The PDK used here is IHP SG13G2 with a modified .lib file: the timing, capacitance and power values were changed, while the .lef, .gds and wire RC files are unchanged. All results below are for the modified .lib, and differ from what the original PDK gives.

==> src/rtl/flash_cmd_pkg.sv <==
// Shared definitions for the flash write-path sequencer: state encoding,
// command codes and the default unlock/command byte values.
package flash_cmd_pkg;

    typedef enum logic [2:0] {
        ST_IDLE  = 3'd0,
        ST_UNLK1 = 3'd1,
        ST_UNLK2 = 3'd2,
        ST_CMD   = 3'd3,
        ST_DATA  = 3'd4,
        ST_DONE  = 3'd5
    } state_t;

    localparam logic [2:0] CODE_PROG  = 3'd0;
    localparam logic [2:0] CODE_ERASE = 3'd1;
    localparam logic [2:0] CODE_READ  = 3'd2;
    localparam logic [2:0] CODE_STAT  = 3'd3;

    localparam logic [7:0] DEF_UNLOCK1   = 8'hAA;
    localparam logic [7:0] DEF_UNLOCK2   = 8'h55;
    localparam logic [7:0] DEF_CMD_PROG  = 8'hB0;
    localparam logic [7:0] DEF_CMD_ERASE = 8'hC0;
    localparam logic [7:0] DEF_CMD_READ  = 8'hD0;
    localparam logic [7:0] DEF_CMD_STAT  = 8'hE0;

    // Codes above STAT are reserved and rejected at start.
    function automatic logic code_valid(input logic [2:0] code);
        return code <= CODE_STAT;
    endfunction

endpackage

==> src/rtl/flash_byte_reg.sv <==
// Output holding register with valid flag: load sets valid, clear drops it,
// the byte itself is kept until the next load.
module flash_byte_reg #(
    parameter int DATA_W = 8
) (
    input  logic              SCL,
    input  logic              reset,
    input  logic              load,
    input  logic              clear,
    input  logic [DATA_W-1:0] load_data,
    output logic [DATA_W-1:0] data_out,
    output logic              out_valid
);

    logic [DATA_W-1:0] data_q, data_d;
    logic              valid_q, valid_d;

    always_comb begin
        data_d  = data_q;
        valid_d = valid_q;
        if (load) begin
            data_d  = load_data;
            valid_d = 1'b1;
        end else if (clear) begin
            valid_d = 1'b0;
        end
    end

    always_ff @(negedge SCL) begin
        if (reset) begin
            data_q  <= '0;
            valid_q <= 1'b0;
        end else begin
            data_q  <= data_d;
            valid_q <= valid_d;
        end
    end

    assign data_out  = data_q;
    assign out_valid = valid_q;

endmodule

==> src/rtl/flash_cmd_seq_mux.sv <==
// Write-path byte sequencer: unlock prefix, command byte, then (program only)
// a payload burst, each byte handed to the transmitter with valid/ack.
module flash_cmd_seq_mux
    import flash_cmd_pkg::*;
#(
    parameter int              DATA_W    = 8,
    parameter int              LEN_W     = 5,
    parameter logic [DATA_W-1:0] UNLOCK1   = DEF_UNLOCK1,
    parameter logic [DATA_W-1:0] UNLOCK2   = DEF_UNLOCK2,
    parameter logic [DATA_W-1:0] CMD_PROG  = DEF_CMD_PROG,
    parameter logic [DATA_W-1:0] CMD_ERASE = DEF_CMD_ERASE,
    parameter logic [DATA_W-1:0] CMD_READ  = DEF_CMD_READ,
    parameter logic [DATA_W-1:0] CMD_STAT  = DEF_CMD_STAT
) (
    input  logic              SCL,
    input  logic              reset,
    input  logic              start,
    input  logic              abort,
    input  logic [2:0]        cmd_code,
    input  logic [LEN_W-1:0]  burst_len,
    input  logic [DATA_W-1:0] data_in,
    input  logic              data_valid,
    output logic              data_ready,
    output logic [DATA_W-1:0] data_out,
    output logic              out_valid,
    input  logic              byte_ack,
    output logic              busy,
    output logic              done,
    output logic              err
);

    state_t            state_q, state_d;
    logic [2:0]        cmd_q, cmd_d;
    logic [LEN_W-1:0]  len_q, len_d;
    logic [LEN_W-1:0]  count_q, count_d;
    logic              err_q, err_d;
    logic              load, clear, ack;
    logic [DATA_W-1:0] load_data;
    logic [DATA_W-1:0] cmd_byte;

    always_comb begin
        case (cmd_q)
            CODE_PROG:  cmd_byte = CMD_PROG;
            CODE_ERASE: cmd_byte = CMD_ERASE;
            CODE_READ:  cmd_byte = CMD_READ;
            default:    cmd_byte = CMD_STAT;
        endcase
    end

    // An ack only counts while a byte is actually on offer.
    assign ack        = byte_ack && out_valid;
    assign data_ready = (state_q == ST_DATA) && !out_valid && (count_q < len_q);
    assign busy       = (state_q != ST_IDLE);
    assign done       = (state_q == ST_DONE);
    assign err        = err_q;

    always_comb begin
        state_d   = state_q;
        cmd_d     = cmd_q;
        len_d     = len_q;
        count_d   = count_q;
        err_d     = 1'b0;
        load      = 1'b0;
        clear     = 1'b0;
        load_data = data_in;

        case (state_q)
            ST_IDLE: begin
                if (start) begin
                    if (!code_valid(cmd_code) ||
                        (cmd_code == CODE_PROG && burst_len == '0)) begin
                        err_d = 1'b1;
                    end else begin
                        cmd_d     = cmd_code;
                        len_d     = burst_len;
                        count_d   = '0;
                        load      = 1'b1;
                        load_data = UNLOCK1;
                        state_d   = ST_UNLK1;
                    end
                end
            end
            ST_UNLK1: begin
                if (ack) begin
                    load      = 1'b1;
                    load_data = UNLOCK2;
                    state_d   = ST_UNLK2;
                end
            end
            ST_UNLK2: begin
                if (ack) begin
                    load      = 1'b1;
                    load_data = cmd_byte;
                    state_d   = ST_CMD;
                end
            end
            ST_CMD: begin
                if (ack) begin
                    clear   = 1'b1;
                    state_d = (cmd_q == CODE_PROG) ? ST_DATA : ST_DONE;
                end
            end
            ST_DATA: begin
                if (data_valid && data_ready) begin
                    load    = 1'b1;
                    count_d = count_q + 1'b1;
                end else if (ack) begin
                    clear = 1'b1;
                    if (count_q == len_q) begin
                        state_d = ST_DONE;
                    end
                end
            end
            ST_DONE: begin
                state_d = ST_IDLE;
            end
            default: begin
                state_d = ST_IDLE;
            end
        endcase

        // Abort beats any ack or load decided above.
        if (abort && state_q != ST_IDLE) begin
            state_d = ST_IDLE;
            err_d   = 1'b1;
            load    = 1'b0;
            clear   = 1'b1;
        end
    end

    always_ff @(negedge SCL) begin
        if (reset) begin
            state_q <= ST_IDLE;
            cmd_q   <= '0;
            len_q   <= '0;
            count_q <= '0;
            err_q   <= 1'b0;
        end else begin
            state_q <= state_d;
            cmd_q   <= cmd_d;
            len_q   <= len_d;
            count_q <= count_d;
            err_q   <= err_d;
        end
    end

    flash_byte_reg #(.DATA_W(DATA_W)) u_byte_reg (
        .SCL       (SCL),
        .reset     (reset),
        .load      (load),
        .clear     (clear),
        .load_data (load_data),
        .data_out  (data_out),
        .out_valid (out_valid)
    );

endmodule
==> config.mk <==
export PLATFORM = ihp-sg13g2
export DESIGN_NAME = flash_cmd_seq_mux
export DESIGN_NICKNAME = d
export VERILOG_FILES = /design/src/rtl/flash_cmd_pkg.sv /design/src/rtl/flash_byte_reg.sv /design/src/rtl/flash_cmd_seq_mux.sv
export SDC_FILE = /design/constraint.sdc
export NUM_CORES = 1
export LEC_CHECK = 0
export ABC_AREA = 1
export BUFFER_PORTS_ARGS = -buffer_cell sg13g2_buf_2
export CELL_PAD_IN_SITES_DETAIL_PLACEMENT = 0
export CELL_PAD_IN_SITES_GLOBAL_PLACEMENT = 1
export CORE_UTILIZATION = 45
export CTS_CLUSTER_SIZE = 6
export DETAILED_ROUTE_END_ITERATION = 8
export LIB_FILES = /design/modified/sg13g2_stdcell_typ_1p20V_25C.lib
export PLACE_DENSITY_LB_ADDON = 0.1
export SETUP_SLACK_MARGIN = 0.3
export SYNTH_ARGS = -nofsm -noshare
export SYNTH_HDL_FRONTEND = slang
export SYNTH_SLANG_ARGS = --single-unit
==> constraint.sdc <==
create_clock -name SCL -period 1.1 [get_ports SCL]
set_input_delay 0.055 -clock SCL [delete_from_list [all_inputs] [get_ports SCL]]
set_output_delay 0.055 -clock SCL [all_outputs]
set_load 0.01 [all_outputs]
==> ihp-sg13g2_excerpts/config.mk <==
# Some lines of ihp-sg13g2/config.mk
# A value set with ?= is a default, which the design's own settings replace.
export DONT_USE_CELLS += \
sg13g2_lgcp_1 \
sg13g2_sighold \
sg13g2_slgcp_1 \
sg13g2_dfrbp_2
export IO_PLACER_V ?= Metal2
export IO_PLACER_H ?= Metal3
export MIN_ROUTING_LAYER    ?= Metal2
export MAX_ROUTING_LAYER    ?= Metal5
==> ihp-sg13g2_excerpts/tech.lef <==
# Some lines of ihp-sg13g2/lef/sg13g2_tech.lef
LAYER Metal1
  TYPE ROUTING ;
  DIRECTION HORIZONTAL ;
  PITCH 0.42 ;
  WIDTH 0.16 ;
END Metal1
LAYER Metal2
  TYPE ROUTING ;
  DIRECTION VERTICAL ;
  PITCH 0.48 ;
  WIDTH 0.20 ;
END Metal2
LAYER Metal3
  TYPE ROUTING ;
  DIRECTION HORIZONTAL ;
  PITCH 0.42 ;
  WIDTH 0.20 ;
END Metal3
LAYER Metal4
  TYPE ROUTING ;
  DIRECTION VERTICAL ;
  PITCH 0.48 ;
  WIDTH 0.20 ;
END Metal4
LAYER Metal5
  TYPE ROUTING ;
  DIRECTION HORIZONTAL ;
  PITCH 0.42 ;
  WIDTH 0.20 ;
END Metal5
# Some lines of ihp-sg13g2/lef/sg13g2_stdcell.lef
SITE CoreSite
  CLASS CORE ;
  SIZE 0.48 BY 3.78 ;
END CoreSite
==> ihp-sg13g2_excerpts/setRC.tcl <==
# Some lines of ihp-sg13g2/setRC.tcl
# kohm/um and pF/um, for estimates until the routed wires are extracted.
set_layer_rc -layer Metal2 -resistance 2.53519E-03 -capacitance 1.69121E-04
set_layer_rc -layer Metal3 -resistance 1.54329E-03 -capacitance 1.82832E-04
set_layer_rc -layer Metal4 -resistance 6.31424E-04 -capacitance 1.66454E-04
set_layer_rc -layer Metal5 -resistance 6.84051E-04 -capacitance 8.57431E-05
set_wire_rc -signal -resistance 2.07259E-03 -capacitance 1.73072E-04
set_wire_rc -clock -resistance 2.48603E-03 -capacitance 1.44812E-04
==> ihp-sg13g2_excerpts/modified/cells.lib <==
/* Modified .lib (not the original IHP SG13G2 values) */
/* An excerpt, not the whole library; the values are the modified ones that the flow read. It holds,
   for a selection of cell families, the type with the most total area after synthesis (run 1). The
   tables are samples, cut to their first index points. Other cells, attributes and tables are
   omitted. */
/* /design/modified/sg13g2_stdcell_typ_1p20V_25C.lib (modified) */
library (sg13g2_stdcell_typ_1p20V_25C) {
  delay_model : table_lookup;
  capacitive_load_unit (1,pf);
  leakage_power_unit : "1pW";
  time_unit : "1ns";
  voltage_unit : "1V";
  input_threshold_pct_fall : 50;
  input_threshold_pct_rise : 50;
  nom_voltage : 1.2;
  output_threshold_pct_fall : 50;
  output_threshold_pct_rise : 50;
  slew_lower_threshold_pct_fall : 20;
  slew_lower_threshold_pct_rise : 20;
  slew_upper_threshold_pct_fall : 80;
  slew_upper_threshold_pct_rise : 80;
  power_lut_template (POWER_7x7ds1) {
    variable_1 : input_transition_time;
    variable_2 : total_output_net_capacitance;
  }
  lu_table_template (TIMING_DELAY_7x7ds1) {
    variable_1 : input_net_transition;
    variable_2 : total_output_net_capacitance;
  }
  power_lut_template (passive_POWER_7x1ds1) {
    variable_1 : input_transition_time;
  }
  cell (sg13g2_a21oi_1) {
    area : 9.072;
    cell_leakage_power : 92.7264;
    pin (Y) {
      direction : "output";
      function : "!((A1*A2)+B1)";
      timing () {
        related_pin : "A1";
        timing_sense : negative_unate;
        timing_type : combinational;
        cell_rise (TIMING_DELAY_7x7ds1) {
          index_1 ("0.0186, 0.0966");
          index_2 ("0.001, 0.0234, 0.039");
          values ( \
            "0.0347135, 0.13224, 0.198865", \
            "0.0537594, 0.15626, 0.223198" \
          );
        }
      }
    }
    pin (A1) {
      direction : "input";
      capacitance : 0.00241114;
    }
    pin (A2) {
      direction : "input";
      capacitance : 0.00243959;
    }
    pin (B1) {
      direction : "input";
      capacitance : 0.00230263;
    }
  }
  cell (sg13g2_buf_4) {
    area : 14.5152;
    cell_leakage_power : 155.183;
    pin (X) {
      direction : "output";
      function : "A";
      timing () {
        related_pin : "A";
        timing_sense : positive_unate;
        timing_type : combinational;
        cell_rise (TIMING_DELAY_7x7ds1) {
          index_1 ("0.0186, 0.0966");
          index_2 ("0.001, 0.0936");
          values ( \
            "0.0488953, 0.101066", \
            "0.0776678, 0.130654" \
          );
        }
      }
    }
    pin (A) {
      direction : "input";
      capacitance : 0.003443;
    }
  }
  cell (sg13g2_dfrbpq_1) {
    area : 48.9888;
    cell_leakage_power : 301.204;
    pin (Q) {
      direction : "output";
      function : "IQ";
      timing () {
        related_pin : "CLK";
        timing_sense : non_unate;
        timing_type : rising_edge;
        cell_rise (TIMING_DELAY_7x7ds1) {
          index_1 ("0.0186, 0.0966, 0.174");
          index_2 ("0.001, 0.0234, 0.039");
          values ( \
            "0.118797, 0.168383, 0.201303", \
            "0.147351, 0.197374, 0.230382", \
            "0.16686, 0.21679, 0.24979" \
          );
        }
      }
    }
    pin (CLK) {
      direction : "input";
      capacitance : 0.00246502;
      internal_power () {
        rise_power (passive_POWER_7x1ds1) {
          index_1 ("0.0186, 0.0966");
          values ( \
            "0.0144713, 0.0139653" \
          );
        }
      }
    }
    pin (D) {
      direction : "input";
      capacitance : 0.00126346;
    }
    pin (RESET_B) {
      direction : "input";
      capacitance : 0.00452713;
    }
    ff (IQ,IQN) {
      clear : "RESET_B'";
      clocked_on : "CLK";
      next_state : "D";
    }
  }
  cell (sg13g2_inv_1) {
    area : 5.4432;
    cell_leakage_power : 47.8824;
    pin (Y) {
      direction : "output";
      function : "!(A)";
      timing () {
        related_pin : "A";
        timing_sense : negative_unate;
        timing_type : combinational;
        cell_rise (TIMING_DELAY_7x7ds1) {
          index_1 ("0.0186, 0.0966, 0.174");
          index_2 ("0.001, 0.0234, 0.039");
          values ( \
            "0.013984, 0.0577299, 0.0871332", \
            "0.0270867, 0.0866177, 0.117193", \
            "0.0336323, 0.1095, 0.143641" \
          );
        }
      }
      internal_power () {
        related_pin : "A";
        rise_power (POWER_7x7ds1) {
          index_1 ("0.0186, 0.0966, 0.174");
          index_2 ("0.001, 0.0234");
          values ( \
            "0.00156392, 0.00201111", \
            "0.00156346, 0.00176218", \
            "0.00175244, 0.0017048" \
          );
        }
      }
    }
    pin (A) {
      direction : "input";
      capacitance : 0.00237998;
    }
  }
  cell (sg13g2_nand2_1) {
    area : 7.2576;
    cell_leakage_power : 50.3723;
    pin (Y) {
      direction : "output";
      function : "!(A*B)";
      timing () {
        related_pin : "A";
        timing_sense : negative_unate;
        timing_type : combinational;
        cell_rise (TIMING_DELAY_7x7ds1) {
          index_1 ("0.0186, 0.0966, 0.174");
          index_2 ("0.001, 0.0234, 0.039");
          values ( \
            "0.0156754, 0.0599336, 0.0897662", \
            "0.0301569, 0.089364, 0.120261", \
            "0.0373837, 0.112683, 0.147269" \
          );
        }
      }
      internal_power () {
        related_pin : "B";
        rise_power (POWER_7x7ds1) {
          index_1 ("0.0186, 0.0966, 0.174");
          index_2 ("0.001, 0.0234, 0.039");
          values ( \
            "0.00241687, 0.00259967, 0.00256909", \
            "0.00222786, 0.00243101, 0.00243744", \
            "0.002372, 0.0023546, 0.00240058" \
          );
        }
      }
    }
    pin (A) {
      direction : "input";
      capacitance : 0.00242418;
    }
    pin (B) {
      direction : "input";
      capacitance : 0.00250162;
    }
  }
  cell (sg13g2_nor2b_1) {
    area : 9.072;
    cell_leakage_power : 79.4574;
    pin (Y) {
      direction : "output";
      function : "!(A+!B_N)";
      timing () {
        related_pin : "A";
        timing_sense : negative_unate;
        timing_type : combinational;
        cell_rise (TIMING_DELAY_7x7ds1) {
          index_1 ("0.0186, 0.0966");
          index_2 ("0.001, 0.0234, 0.039");
          values ( \
            "0.0367349, 0.174812, 0.268586", \
            "0.0605843, 0.211494, 0.305389" \
          );
        }
      }
    }
    pin (A) {
      direction : "input";
      capacitance : 0.00298195;
    }
    pin (B_N) {
      direction : "input";
      capacitance : 0.00231125;
    }
  }
  cell (sg13g2_o21ai_1) {
    area : 9.072;
    cell_leakage_power : 74.7176;
    pin (Y) {
      direction : "output";
      function : "!((A1+A2)*B1)";
      timing () {
        related_pin : "A1";
        timing_sense : negative_unate;
        timing_type : combinational;
        cell_rise (TIMING_DELAY_7x7ds1) {
          index_1 ("0.0186, 0.0966, 0.174");
          index_2 ("0.001, 0.0234, 0.039");
          values ( \
            "0.046789, 0.156539, 0.231689", \
            "0.0667438, 0.179222, 0.25457", \
            "0.0797188, 0.198635, 0.274259" \
          );
        }
      }
    }
    pin (A1) {
      direction : "input";
      capacitance : 0.00306811;
    }
    pin (A2) {
      direction : "input";
      capacitance : 0.00303995;
    }
    pin (B1) {
      direction : "input";
      capacitance : 0.00292076;
    }
  }
  cell (sg13g2_tiehi) {
    area : 7.2576;
    cell_leakage_power : 46.4529;
    pin (L_HI) {
      direction : "output";
      function : "1";
    }
  }
  cell (sg13g2_xnor2_1) {
    area : 14.5152;
    cell_leakage_power : 99.3312;
    pin (Y) {
      direction : "output";
      function : "!(A^B)";
      timing () {
        related_pin : "A";
        timing_sense : non_unate;
        timing_type : combinational;
        cell_rise (TIMING_DELAY_7x7ds1) {
          index_1 ("0.0186, 0.0966");
          index_2 ("0.001, 0.0234");
          values ( \
            "0.0505884, 0.173366", \
            "0.0762022, 0.203282" \
          );
        }
      }
    }
    pin (A) {
      direction : "input";
      capacitance : 0.00584666;
    }
    pin (B) {
      direction : "input";
      capacitance : 0.00529184;
    }
  }
}
The following results are with the modified .lib, not the original.
# ---- The excerpt's cells in the synthesized netlist (run 1)
# cell count total_area_um2
set synth_cell_usage {}
lappend synth_cell_usage {dfrbpq_1 26 1273.7}
lappend synth_cell_usage {inv_1 71 386.5}
lappend synth_cell_usage {nand2_1 53 384.7}
lappend synth_cell_usage {a21oi_1 21 190.5}
lappend synth_cell_usage {o21ai_1 18 163.3}
lappend synth_cell_usage {buf_4 2 29.0}
lappend synth_cell_usage {nor2b_1 3 27.2}
lappend synth_cell_usage {xnor2_1 1 14.5}
lappend synth_cell_usage {tiehi 1 7.3}
lappend synth_cell_usage {{types not in the excerpt (13)} 58 555.2}
lappend synth_cell_usage {total 254 3031.9}

The following results are with the modified .lib, not the original.
==> flow_summary.yaml, run 1 <==
job:
  max_cap_violations: 0
floorplanning:
  fp-row-count: 21
  ios: 35
  num_tap_cells: 0
  die_h_um: 117
  die_area_um2: 13700
  start_util_pct: 46.8
  core_um2: 6480
  die_w_um: 117
layout:
  stdcell_count: 427
  fin_area_um2: 4840
  drive_above_1_share_pct: 29.3
  diodes: 0
  syn_to_final_growth_pct: 59.5
  utilization_pct: 74.6
  fin_nets: 449
routing:
  route.detailed.drc: 0
  drt-vias-per-instance: 4.57
  vias: 1951
  ant_nets: 0
  first_pass_iters: 4
  wl_per_cell_um: 16.4
  first_iter_violations: 82
  drt-total-wl_mm: 6.98
logic_synthesis:
  synth_top_cell_area_share_pct: 42.0
  synthMostInstantiatedCell: "inv_1"
  synth_top_area_cell: "dfrbpq_1"
  ys.flop_type: "dfrbpq_1"
  avgSynthCellArea_um2: 11.9
  synth_area_leaders: "dfrbpq_1 42%, inv_1 13%, nand2_1 13%"
  syn_inst: 254
  synth_cell_type_count: 22
  netlist_area_um2: 3030
  synth_common_cells: "71 x inv_1, 53 x nand2_1, 30 x nand3_1"
  yosysSeqAreaShare_pct: 42.0
  ys_warn_count: 1
  ys_ff_latch: 26
power_and_ir_drop:
  p_sw_share_pct: 18.2
  peakVddDrop_mv: 5.57
  cellPowerDensity_nw_per_um2: 603
  pwr-share-seq_pct: 61.6
  p_switching_uw: 532
  intPower_mw: 2.39
  clockPowerShare_pct: 20.7
  totalPowerFinal_mw: 2.92
  leakage_nw: 92.3
  combPwrFrac_pct: 17.7
sta:
  max_slew_margin_pct: 95.3
  finalHoldViolCount: 0
  drv_fanout: 0
  slew_violations: 0
  rsz0062_at_grt: "true"
  layout_min_cycle_time_ns: 1.23
  fmax_mhz: 816
  tns_ns: -1.38
  fin_crit_sh_pct: 111
  holdWs_ns: 0.203
  finalClockSkew_ns: 0.00608
  layout_setup_ws_ns: -0.125
  tightest_slew_ns: 0.117
  setup_violations: 17
clocking:
  cts_hold_buf: 0
  cts.sinks: 26
  clk_pin_slew_ns: 0.02
  htree_levels: 2
  cts_tree: "done"
  cts_root_buf: "buf_4"
  cts_buffer_depth: 2
  worstSkewPairLatency_ns: 0.13
  cts_buffers: 5
grt:
  antenna_found_initial: 0
  grt_pass1_vias: 1965
  grt_usage_pct: 7.07
  overflow: 0
  grt_pass1_wl_mm: 11.1
  grt_max_degree: 9
placement:
  io_buffers: 34
  dp_slack_ns: -0.138
  dp.cells: 340
  place_area_um2: 3760
  dp_hpwl_mm: 4.71
  finalWeightedCongestion: 0.477
hold_path:
  holdCritPathClass: "reg -> reg"
worst_setup_path:
  slowest_stage: "dfrbpq_2"
  cp-end-kind: "flip-flop"
  criticalPathCategory: "reg -> reg"
  crit_top_cell: "buf_1"
  crit_family: "buffers and inverters"
  max_stage_delay_ns: 0.14
  crit_path_max_fanout: 5
  critPathRequiredTime_ns: 1.69
  startpoint_type: "flip-flop"
  worst-path-buf-inv: 19
  cp.arrival_ns: 1.82
status:
  violations: "setup timing"
  outcome: "complete, but fails checks"
==> worst paths after layout <==
path	slack (ns)	endpoint	start	depth (start not counted)
max	-0.13	u_byte_reg.data_out[3]$_SDFFE_NP0P_	state_q[1]$_SDFFE_NP0P_	25
min	0.20	cmd_q[2]$_SDFFE_NP0P_	cmd_q[2]$_SDFFE_NP0P_	2
max reg2reg	-0.13	u_byte_reg.data_out[3]$_SDFFE_NP0P_	state_q[1]$_SDFFE_NP0P_	25
min reg2reg	0.20	cmd_q[2]$_SDFFE_NP0P_	cmd_q[2]$_SDFFE_NP0P_	2
==> kinds of logic (layout without fill, tap and decap cells) <==
group	Yosys count	count (layout)	share of synthesized area (%)
flip-flops	26	26	42.0
AO/OA/AOI/OAI	41	41	12.5
buffers and inverters	81	229	16.5
other	1	26	0.239
AND/OR/NAND/NOR	104	104	28.3
XOR/XNOR	1	1	0.479
==> final cells by class <==
type | count | area, µm²
Clock inverter | 28 | 152
Clock buffer | 5 | 72.6
Timing Repair Buffer | 122 | 1300
Sequential cell | 26 | 1280
Inverter | 74 | 464
Multi-Input combinational cell | 146 | 1380
Fill cell | 326 | 1640
Tie cell | 26 | 189
==> timing repair <==
action                                  in CTS  in global routing
setup buffers                               42                 13
endpoints found under the setup margin      39                 39
pin swaps                                   12                 14
resized for setup                           43                 34
==> cell usage in the layout (no fill, tap or decap), drive strengths merged <==
master / instances
tiehi: 26
inv: 102
a21oi: 21
nand2b: 10
dfrbpq: 26
nand3: 30
a21o: 2
nor2: 1
xnor2: 1
nor3: 1
nand3b: 1
o21ai: 18
nand2: 57
nand4: 1
nor2b: 3
buf: 127
==> power groups by stage <==
stage / Combinational [mW] / Sequential (mW) / Clock (mW)
after floorplan: 0.204 / 1.81 / 0.0936
after global placement: 0.329 / 1.80 / 0.0936
after detailed placement: 0.331 / 1.80 / 0.0936
after CTS: 0.455 / 1.80 / 0.608
after global routing: 0.566 / 1.80 / 0.713
final: 0.517 / 1.80 / 0.603
==> state kept, by name, indices dropped and copies added, names as in the netlist <==
| signal | cells |
|---|---|
| cmd_q | 3 |
| u_byte_reg.out_valid | 1 |
| len_q | 5 |
| u_byte_reg.data_out | 8 |
| count_q | 5 |
| state_q | 3 |
| err | 1 |
==> routing by layer <==
layer	up-vias	wire length [µm]	track usage (%)
Metal2	805	3940	18.2
Metal1	1105	-	-
Metal4	0	202	0
Metal3	41	2840	11.0
Metal5	-	0	0
==> worst min-delay path, delay by kind of cell, from the launching register on <==
kind	cells	cell delay (ns)
DFF	1	0.13
and+or+nand+nor	1	0.03
buffers and inverters	1	0.02
Power figures use the tool's default switching activity.
==> run 2, diff against run 1 <==
PLACE_DENSITY = 0.83   (was not set)
PLACE_DENSITY_LB_ADDON = not set   (was 0.1)
The following results are with the modified .lib, not the original.
==> run 2 against run 1 <==
Largest power group unchanged. Critical path type unchanged. Sequential power barely moved. The flow still finishes with violations (setup timing). Worst setup slack got worse by 0.14 ns. Wire length is 5.8% higher.
==> flow_summary.yaml, run 2 (synthesis gave the netlist of run 1 again) <==
power_and_ir_drop:
  totalPowerFinal_mw: 2.97
  leakage_nw: 91.3
  cellPowerDensity_nw_per_um2: 615
  p_sw_share_pct: 18.7
  combPwrFrac_pct: 18.8
  clockPowerShare_pct: 20.5
  p_switching_uw: 556
  pwr-share-seq_pct: 60.7
  intPower_mw: 2.41
  peakVddDrop_mv: 12.8
placement:
  dp_hpwl_mm: 4.73
  dp_slack_ns: -0.124
  dp.cells: 337
  io_buffers: 34
  place_area_um2: 3720
  finalWeightedCongestion: 0.504
grt:
  grt_usage_pct: 7.23
  grt_pass1_vias: 2012
  grt_pass1_wl_mm: 11.2
  antenna_found_initial: 0
  overflow: 0
  grt_max_degree: 9
clocking:
  cts_buffer_depth: 2
  cts_buffers: 5
  cts_tree: "done"
  clk_pin_slew_ns: 0.02
  worstSkewPairLatency_ns: 0.14
  htree_levels: 2
  cts_hold_buf: 0
  cts.sinks: 26
  cts_root_buf: "buf_4"
worst_setup_path:
  r2r_setup_slack_ns: -0.26
  reg2reg_to: "state_q[0]$_SDFFE_NP0P_"
  criticalPathCategory: "reg -> reg"
  crit_path_max_fanout: 2
  critPathRequiredTime_ns: 1.69
  cp-end-kind: "flip-flop"
  startpoint_type: "flip-flop"
  cp.arrival_ns: 1.95
  rr_worst_depth: 26
  r2r-start: "state_q[0]$_SDFFE_NP0P_"
routing:
  first_iter_violations: 77
  dr_wl_metal3_mm: 3.08
  first_pass_iters: 4
  drt-vias-per-instance: 4.80
  route.detailed.drc: 0
  metal4_length_um: 463
  ant_nets: 0
  drt-total-wl_mm: 7.39
  wirelength_metal2_mm: 3.84
  wl_per_cell_um: 17.5
  vias: 2027
floorplanning:
  start_util_pct: 46.8
  fp-row-count: 21
  die_w_um: 117
  core_um2: 6480
  ios: 35
  num_tap_cells: 0
  die_h_um: 117
  die_area_um2: 13700
hold_path:
  min_to: "cmd_q[2]$_SDFFE_NP0P_"
  min_from: "cmd_q[2]$_SDFFE_NP0P_"
  holdCritPathClass: "reg -> reg"
  hold_depth: 2
sta:
  tns_ns: -0.529
  fin_crit_sh_pct: 124
  slew_violations: 0
  tightest_slew_ns: 0.141
  max_slew_margin_pct: 94.4
  holdWs_ns: 0.215
  fmax_mhz: 735
  drv_fanout: 0
  layout_min_cycle_time_ns: 1.36
  rsz0062_at_grt: "true"
  finalClockSkew_ns: 0.0135
  setup_violations: 10
  layout_setup_ws_ns: -0.261
  finalHoldViolCount: 0
layout:
  mostFrequentLayoutCells: "85 x inv_1, 56 x buf_1, 44 x buf_2"
  diodes: 0
  syn_to_final_growth_pct: 59.1
  utilization_pct: 74.5
  fill_cells: 337
  layout_commonest_cell: "inv_1"
  largest_register_ffs: 8
  fin_area_um2: 4820
  drive_above_1_share_pct: 30.6
  fin_nets: 444
  stdcell_count: 422
status:
  violations: "setup timing"
  outcome: "complete, but fails checks"
job:
  max_cap_violations: 0
==> run 2: worst max-delay path: stages, from the launching register on <==
cell	delay, ns
dfrbpq_2	0.15
inv_4	0.02
buf_2	0.05
buf_1	0.04
buf_2	0.05
buf_2	0.05
buf_1	0.04
buf_2	0.05
buf_2	0.05
buf_1	0.04
buf_1	0.05
buf_2	0.05
buf_1	0.05
buf_1	0.04
buf_1	0.04
buf_1	0.05
buf_1	0.04
buf_1	0.04
buf_1	0.04
buf_1	0.04
buf_2	0.05
buf_2	0.05
buf_1	0.04
buf_2	0.05
a21oi_2	0.05
o21ai_1	0.04
inv_1	0.02
==> run 2: timing repair <==
action                     CTS  global route
setup endpoints to repair   39            39
setup buffers               35            18
resized for setup           52            39
pin swaps                   14            13
==> run 2: metal layers <==
layer / GRT usage [%] / up-vias / share of wire, %
Metal5: 0 / - / 0
Metal1: - / 1100 / -
Metal4: 0 / 0 / 6.3
Metal3: 11.5 / 59 / 42
Metal2: 18.3 / 868 / 52
==> run 2: cell type report <==
class | count | area, µm² | area share [%]
clock inverters | 28 | 152 | 3.16
repair buffers | 117 | 1250 | 25.9
inverters | 74 | 474 | 9.82
tie cells | 26 | 189 | 3.91
clock buffers | 5 | 72.6 | 1.50
multi-input cells | 146 | 1400 | 29.0
flip-flops and latches | 26 | 1290 | 26.7
==> run 2: power by group through the flow <==
| stage | clock network (mW) | logic [mW] | registers, mW |
|---|---|---|---|
| 2_1_floorplan | 0.0936 | 0.204 | 1.81 |
| 3_3_place_gp | 0.0936 | 0.325 | 1.80 |
| 3_5_place_dp | 0.0936 | 0.327 | 1.80 |
| 4_1_cts | 0.606 | 0.460 | 1.80 |
| 5_1_grt | 0.736 | 0.606 | 1.80 |
| 6_report | 0.608 | 0.558 | 1.80 |
==> run 2: worst max-delay path by stage <==
stage,start,endpoint,slack (ns),cells after the start
finish,state_q[0]$_SDFFE_NP0P_,state_q[0]$_SDFFE_NP0P_,-0.26,26
floorplan,burst_len[4],u_byte_reg.data_out[1]$_SDFFE_NP0P_,-0.02,14
global placement,byte_ack,u_byte_reg.data_out[5]$_SDFFE_NP0P_,-0.10,10
CTS,state_q[0]$_SDFFE_NP0P_,data_ready,-0.06,10
detailed placement,burst_len[4],count_q[1]$_SDFFE_NP0P_,-0.12,12
global route,state_q[0]$_SDFFE_NP0P_,state_q[0]$_SDFFE_NP0P_,-0.29,26
==> run 3, diff against run 2 <==
SKIP_LAST_GASP = 1   (was not set)
The following results are with the modified .lib, not the original.
==> run 3 against run 2 <==
The run still ends with setup timing unresolved. Non-clock buffer count fell by 1. First-iteration DRC count rose by 7.8%. Cell area fell by 0.23%. Utilization down 0.17 points. Wire length hardly changed. Global-route usage fell by 0.11 points. Largest power group unchanged. Highest routed layer unchanged.
==> flow_summary.yaml, run 3 (synthesis gave the netlist of run 1 again) <==
floorplanning:
  start_util_pct: 46.8
  num_tap_cells: 0
  die_area_um2: 13700
  core_um2: 6480
  ios: 35
  die_w_um: 117
  die_h_um: 117
  fp-row-count: 21
sta:
  finalClockSkew_ns: 0.0197
  setup_violations: 10
  tightest_slew_ns: 0.142
  layout_setup_ws_ns: -0.259
  holdWs_ns: 0.214
  drv_fanout: 0
  layout_min_cycle_time_ns: 1.36
  finalHoldViolCount: 0
  rsz0062_at_grt: "true"
  fmax_mhz: 736
  slew_violations: 0
  max_slew_margin_pct: 94.3
  fin_crit_sh_pct: 123
layout:
  syn_to_final_growth_pct: 58.7
  drive_above_1_share_pct: 30.4
  layout_commonest_cell: "inv_1"
  utilization_pct: 74.3
  stdcell_count: 421
  diodes: 0
  largest_register_ffs: 8
  mostFrequentLayoutCells: "85 x inv_1, 55 x buf_1, 44 x buf_2"
  fin_nets: 443
  fill_cells: 335
clocking:
  cts_tree: "done"
  worstSkewPairLatency_ns: 0.14
  cts_buffer_depth: 2
  cts_hold_buf: 0
  clk_pin_slew_ns: 0.02
  cts.sinks: 26
  cts_buffers: 5
  htree_levels: 2
  cts_root_buf: "buf_4"
worst_setup_path:
  cp.arrival_ns: 1.95
  r2r_setup_slack_ns: -0.26
  max_stage_delay_ns: 0.15
  cp-end-kind: "flip-flop"
  critPathLaunch: "state_q[0]$_SDFFE_NP0P_"
  crit_top_cell: "buf_1"
  worst-path-buf-inv: 24
  r2r-start: "state_q[0]$_SDFFE_NP0P_"
  crit_family: "buffers and inverters"
  rr_worst_depth: 26
  crit_cells: 26
  slowest_stage: "dfrbpq_2"
  reg2reg_to: "state_q[0]$_SDFFE_NP0P_"
  critPathCapture: "state_q[0]$_SDFFE_NP0P_"
  crit_path_max_fanout: 2
  criticalPathCategory: "reg -> reg"
  startpoint_type: "flip-flop"
  critPathRequiredTime_ns: 1.69
power_and_ir_drop:
  totalPowerFinal_mw: 2.97
  combPwrFrac_pct: 18.7
  pwr-share-seq_pct: 60.5
  intPower_mw: 2.41
  clockPowerShare_pct: 20.7
  leakage_nw: 92.5
  cellPowerDensity_nw_per_um2: 618
  peakVddDrop_mv: 19.5
  p_sw_share_pct: 19.0
  p_switching_uw: 564
status:
  violations: "setup timing"
  outcome: "complete, but fails checks"
grt:
  grt_pass1_vias: 1994
  overflow: 0
  grt_max_degree: 9
  antenna_found_initial: 0
  grt_pass1_wl_mm: 11.0
  grt_usage_pct: 7.12
routing:
  wl_per_cell_um: 17.6
  ant_nets: 0
  vias: 2030
  drt-total-wl_mm: 7.39
  first_iter_violations: 83
  route.detailed.drc: 0
  drt-vias-per-instance: 4.82
  first_pass_iters: 4
hold_path:
  min_from: "cmd_q[2]$_SDFFE_NP0P_"
  holdCritPathClass: "reg -> reg"
placement:
  io_buffers: 34
  dp_hpwl_mm: 4.73
  finalWeightedCongestion: 0.504
  dp.cells: 337
  dp_slack_ns: -0.124
job:
  max_cap_violations: 0
-- run 3: cell types whose count changed in the layout (fill, tap and decap cells not counted) --
cell,previous run,this run
nand2_1,32,33
nand2_2,25,24
buf_1,56,55
-- run 3: worst min path at each step --
stage | to | cells past startpoint
after floorplan | cmd_q[2]$_SDFFE_NP0P_ | 2
after global placement | cmd_q[2]$_SDFFE_NP0P_ | 2
after detailed placement | cmd_q[2]$_SDFFE_NP0P_ | 2
after CTS | cmd_q[2]$_SDFFE_NP0P_ | 2
after global routing | cmd_q[2]$_SDFFE_NP0P_ | 2
final | cmd_q[2]$_SDFFE_NP0P_ | 2
-- run 3: stage by stage --
stage	cell area, µm²	TNS (ns)
6_report	4810	-0.508
5_1_grt	4810	-1.14
4_1_cts	4460	-0.117
3_5_place_dp	3720	-2.36
3_3_place_gp	3720	-2.01
2_1_floorplan	3270	-0.142
-- run 3: worst reg2reg max path, delay by kind of cell (launching register included) --
family,cells,stage delay (ns)
flops,1,0.15
compound gates,2,0.09
buf+inv,24,1.02
-- run 3: layout make-up --
type | count | area [µm²] | area share [%]
Sequential cell | 26 | 1290 | 26.8
Multi-Input combinational cell | 146 | 1390 | 29.0
Tie cell | 26 | 189 | 3.92
Inverter | 74 | 474 | 9.84
Timing Repair Buffer | 116 | 1240 | 25.8
Clock inverter | 28 | 152 | 3.17
Clock buffer | 5 | 72.6 | 1.51
-- run 3: power groups by stage --
stage                     combinational [mW]  sequential [mW]  clock, mW
after global routing                   0.605             1.80      0.736
final                                  0.557             1.80      0.616
after floorplan                        0.204             1.81     0.0936
after detailed placement               0.327             1.80     0.0936
after global placement                 0.325             1.80     0.0936
after CTS                              0.450             1.80      0.606
-- run 3: layer usage --
metal / routed length, µm / track usage [%] / vias up
Metal5: 0 / 0 / -
Metal4: 468 / 0 / 0
Metal3: 3080 / 11.4 / 69
Metal2: 3840 / 17.9 / 866
Metal1: - / - / 1095
-- run 3: what timing repair did --
item,4_1_cts,5_1_grt
pin swaps,14,12
gates resized for setup,46,44
setup buffers,35,17
setup endpoints to repair,39,39
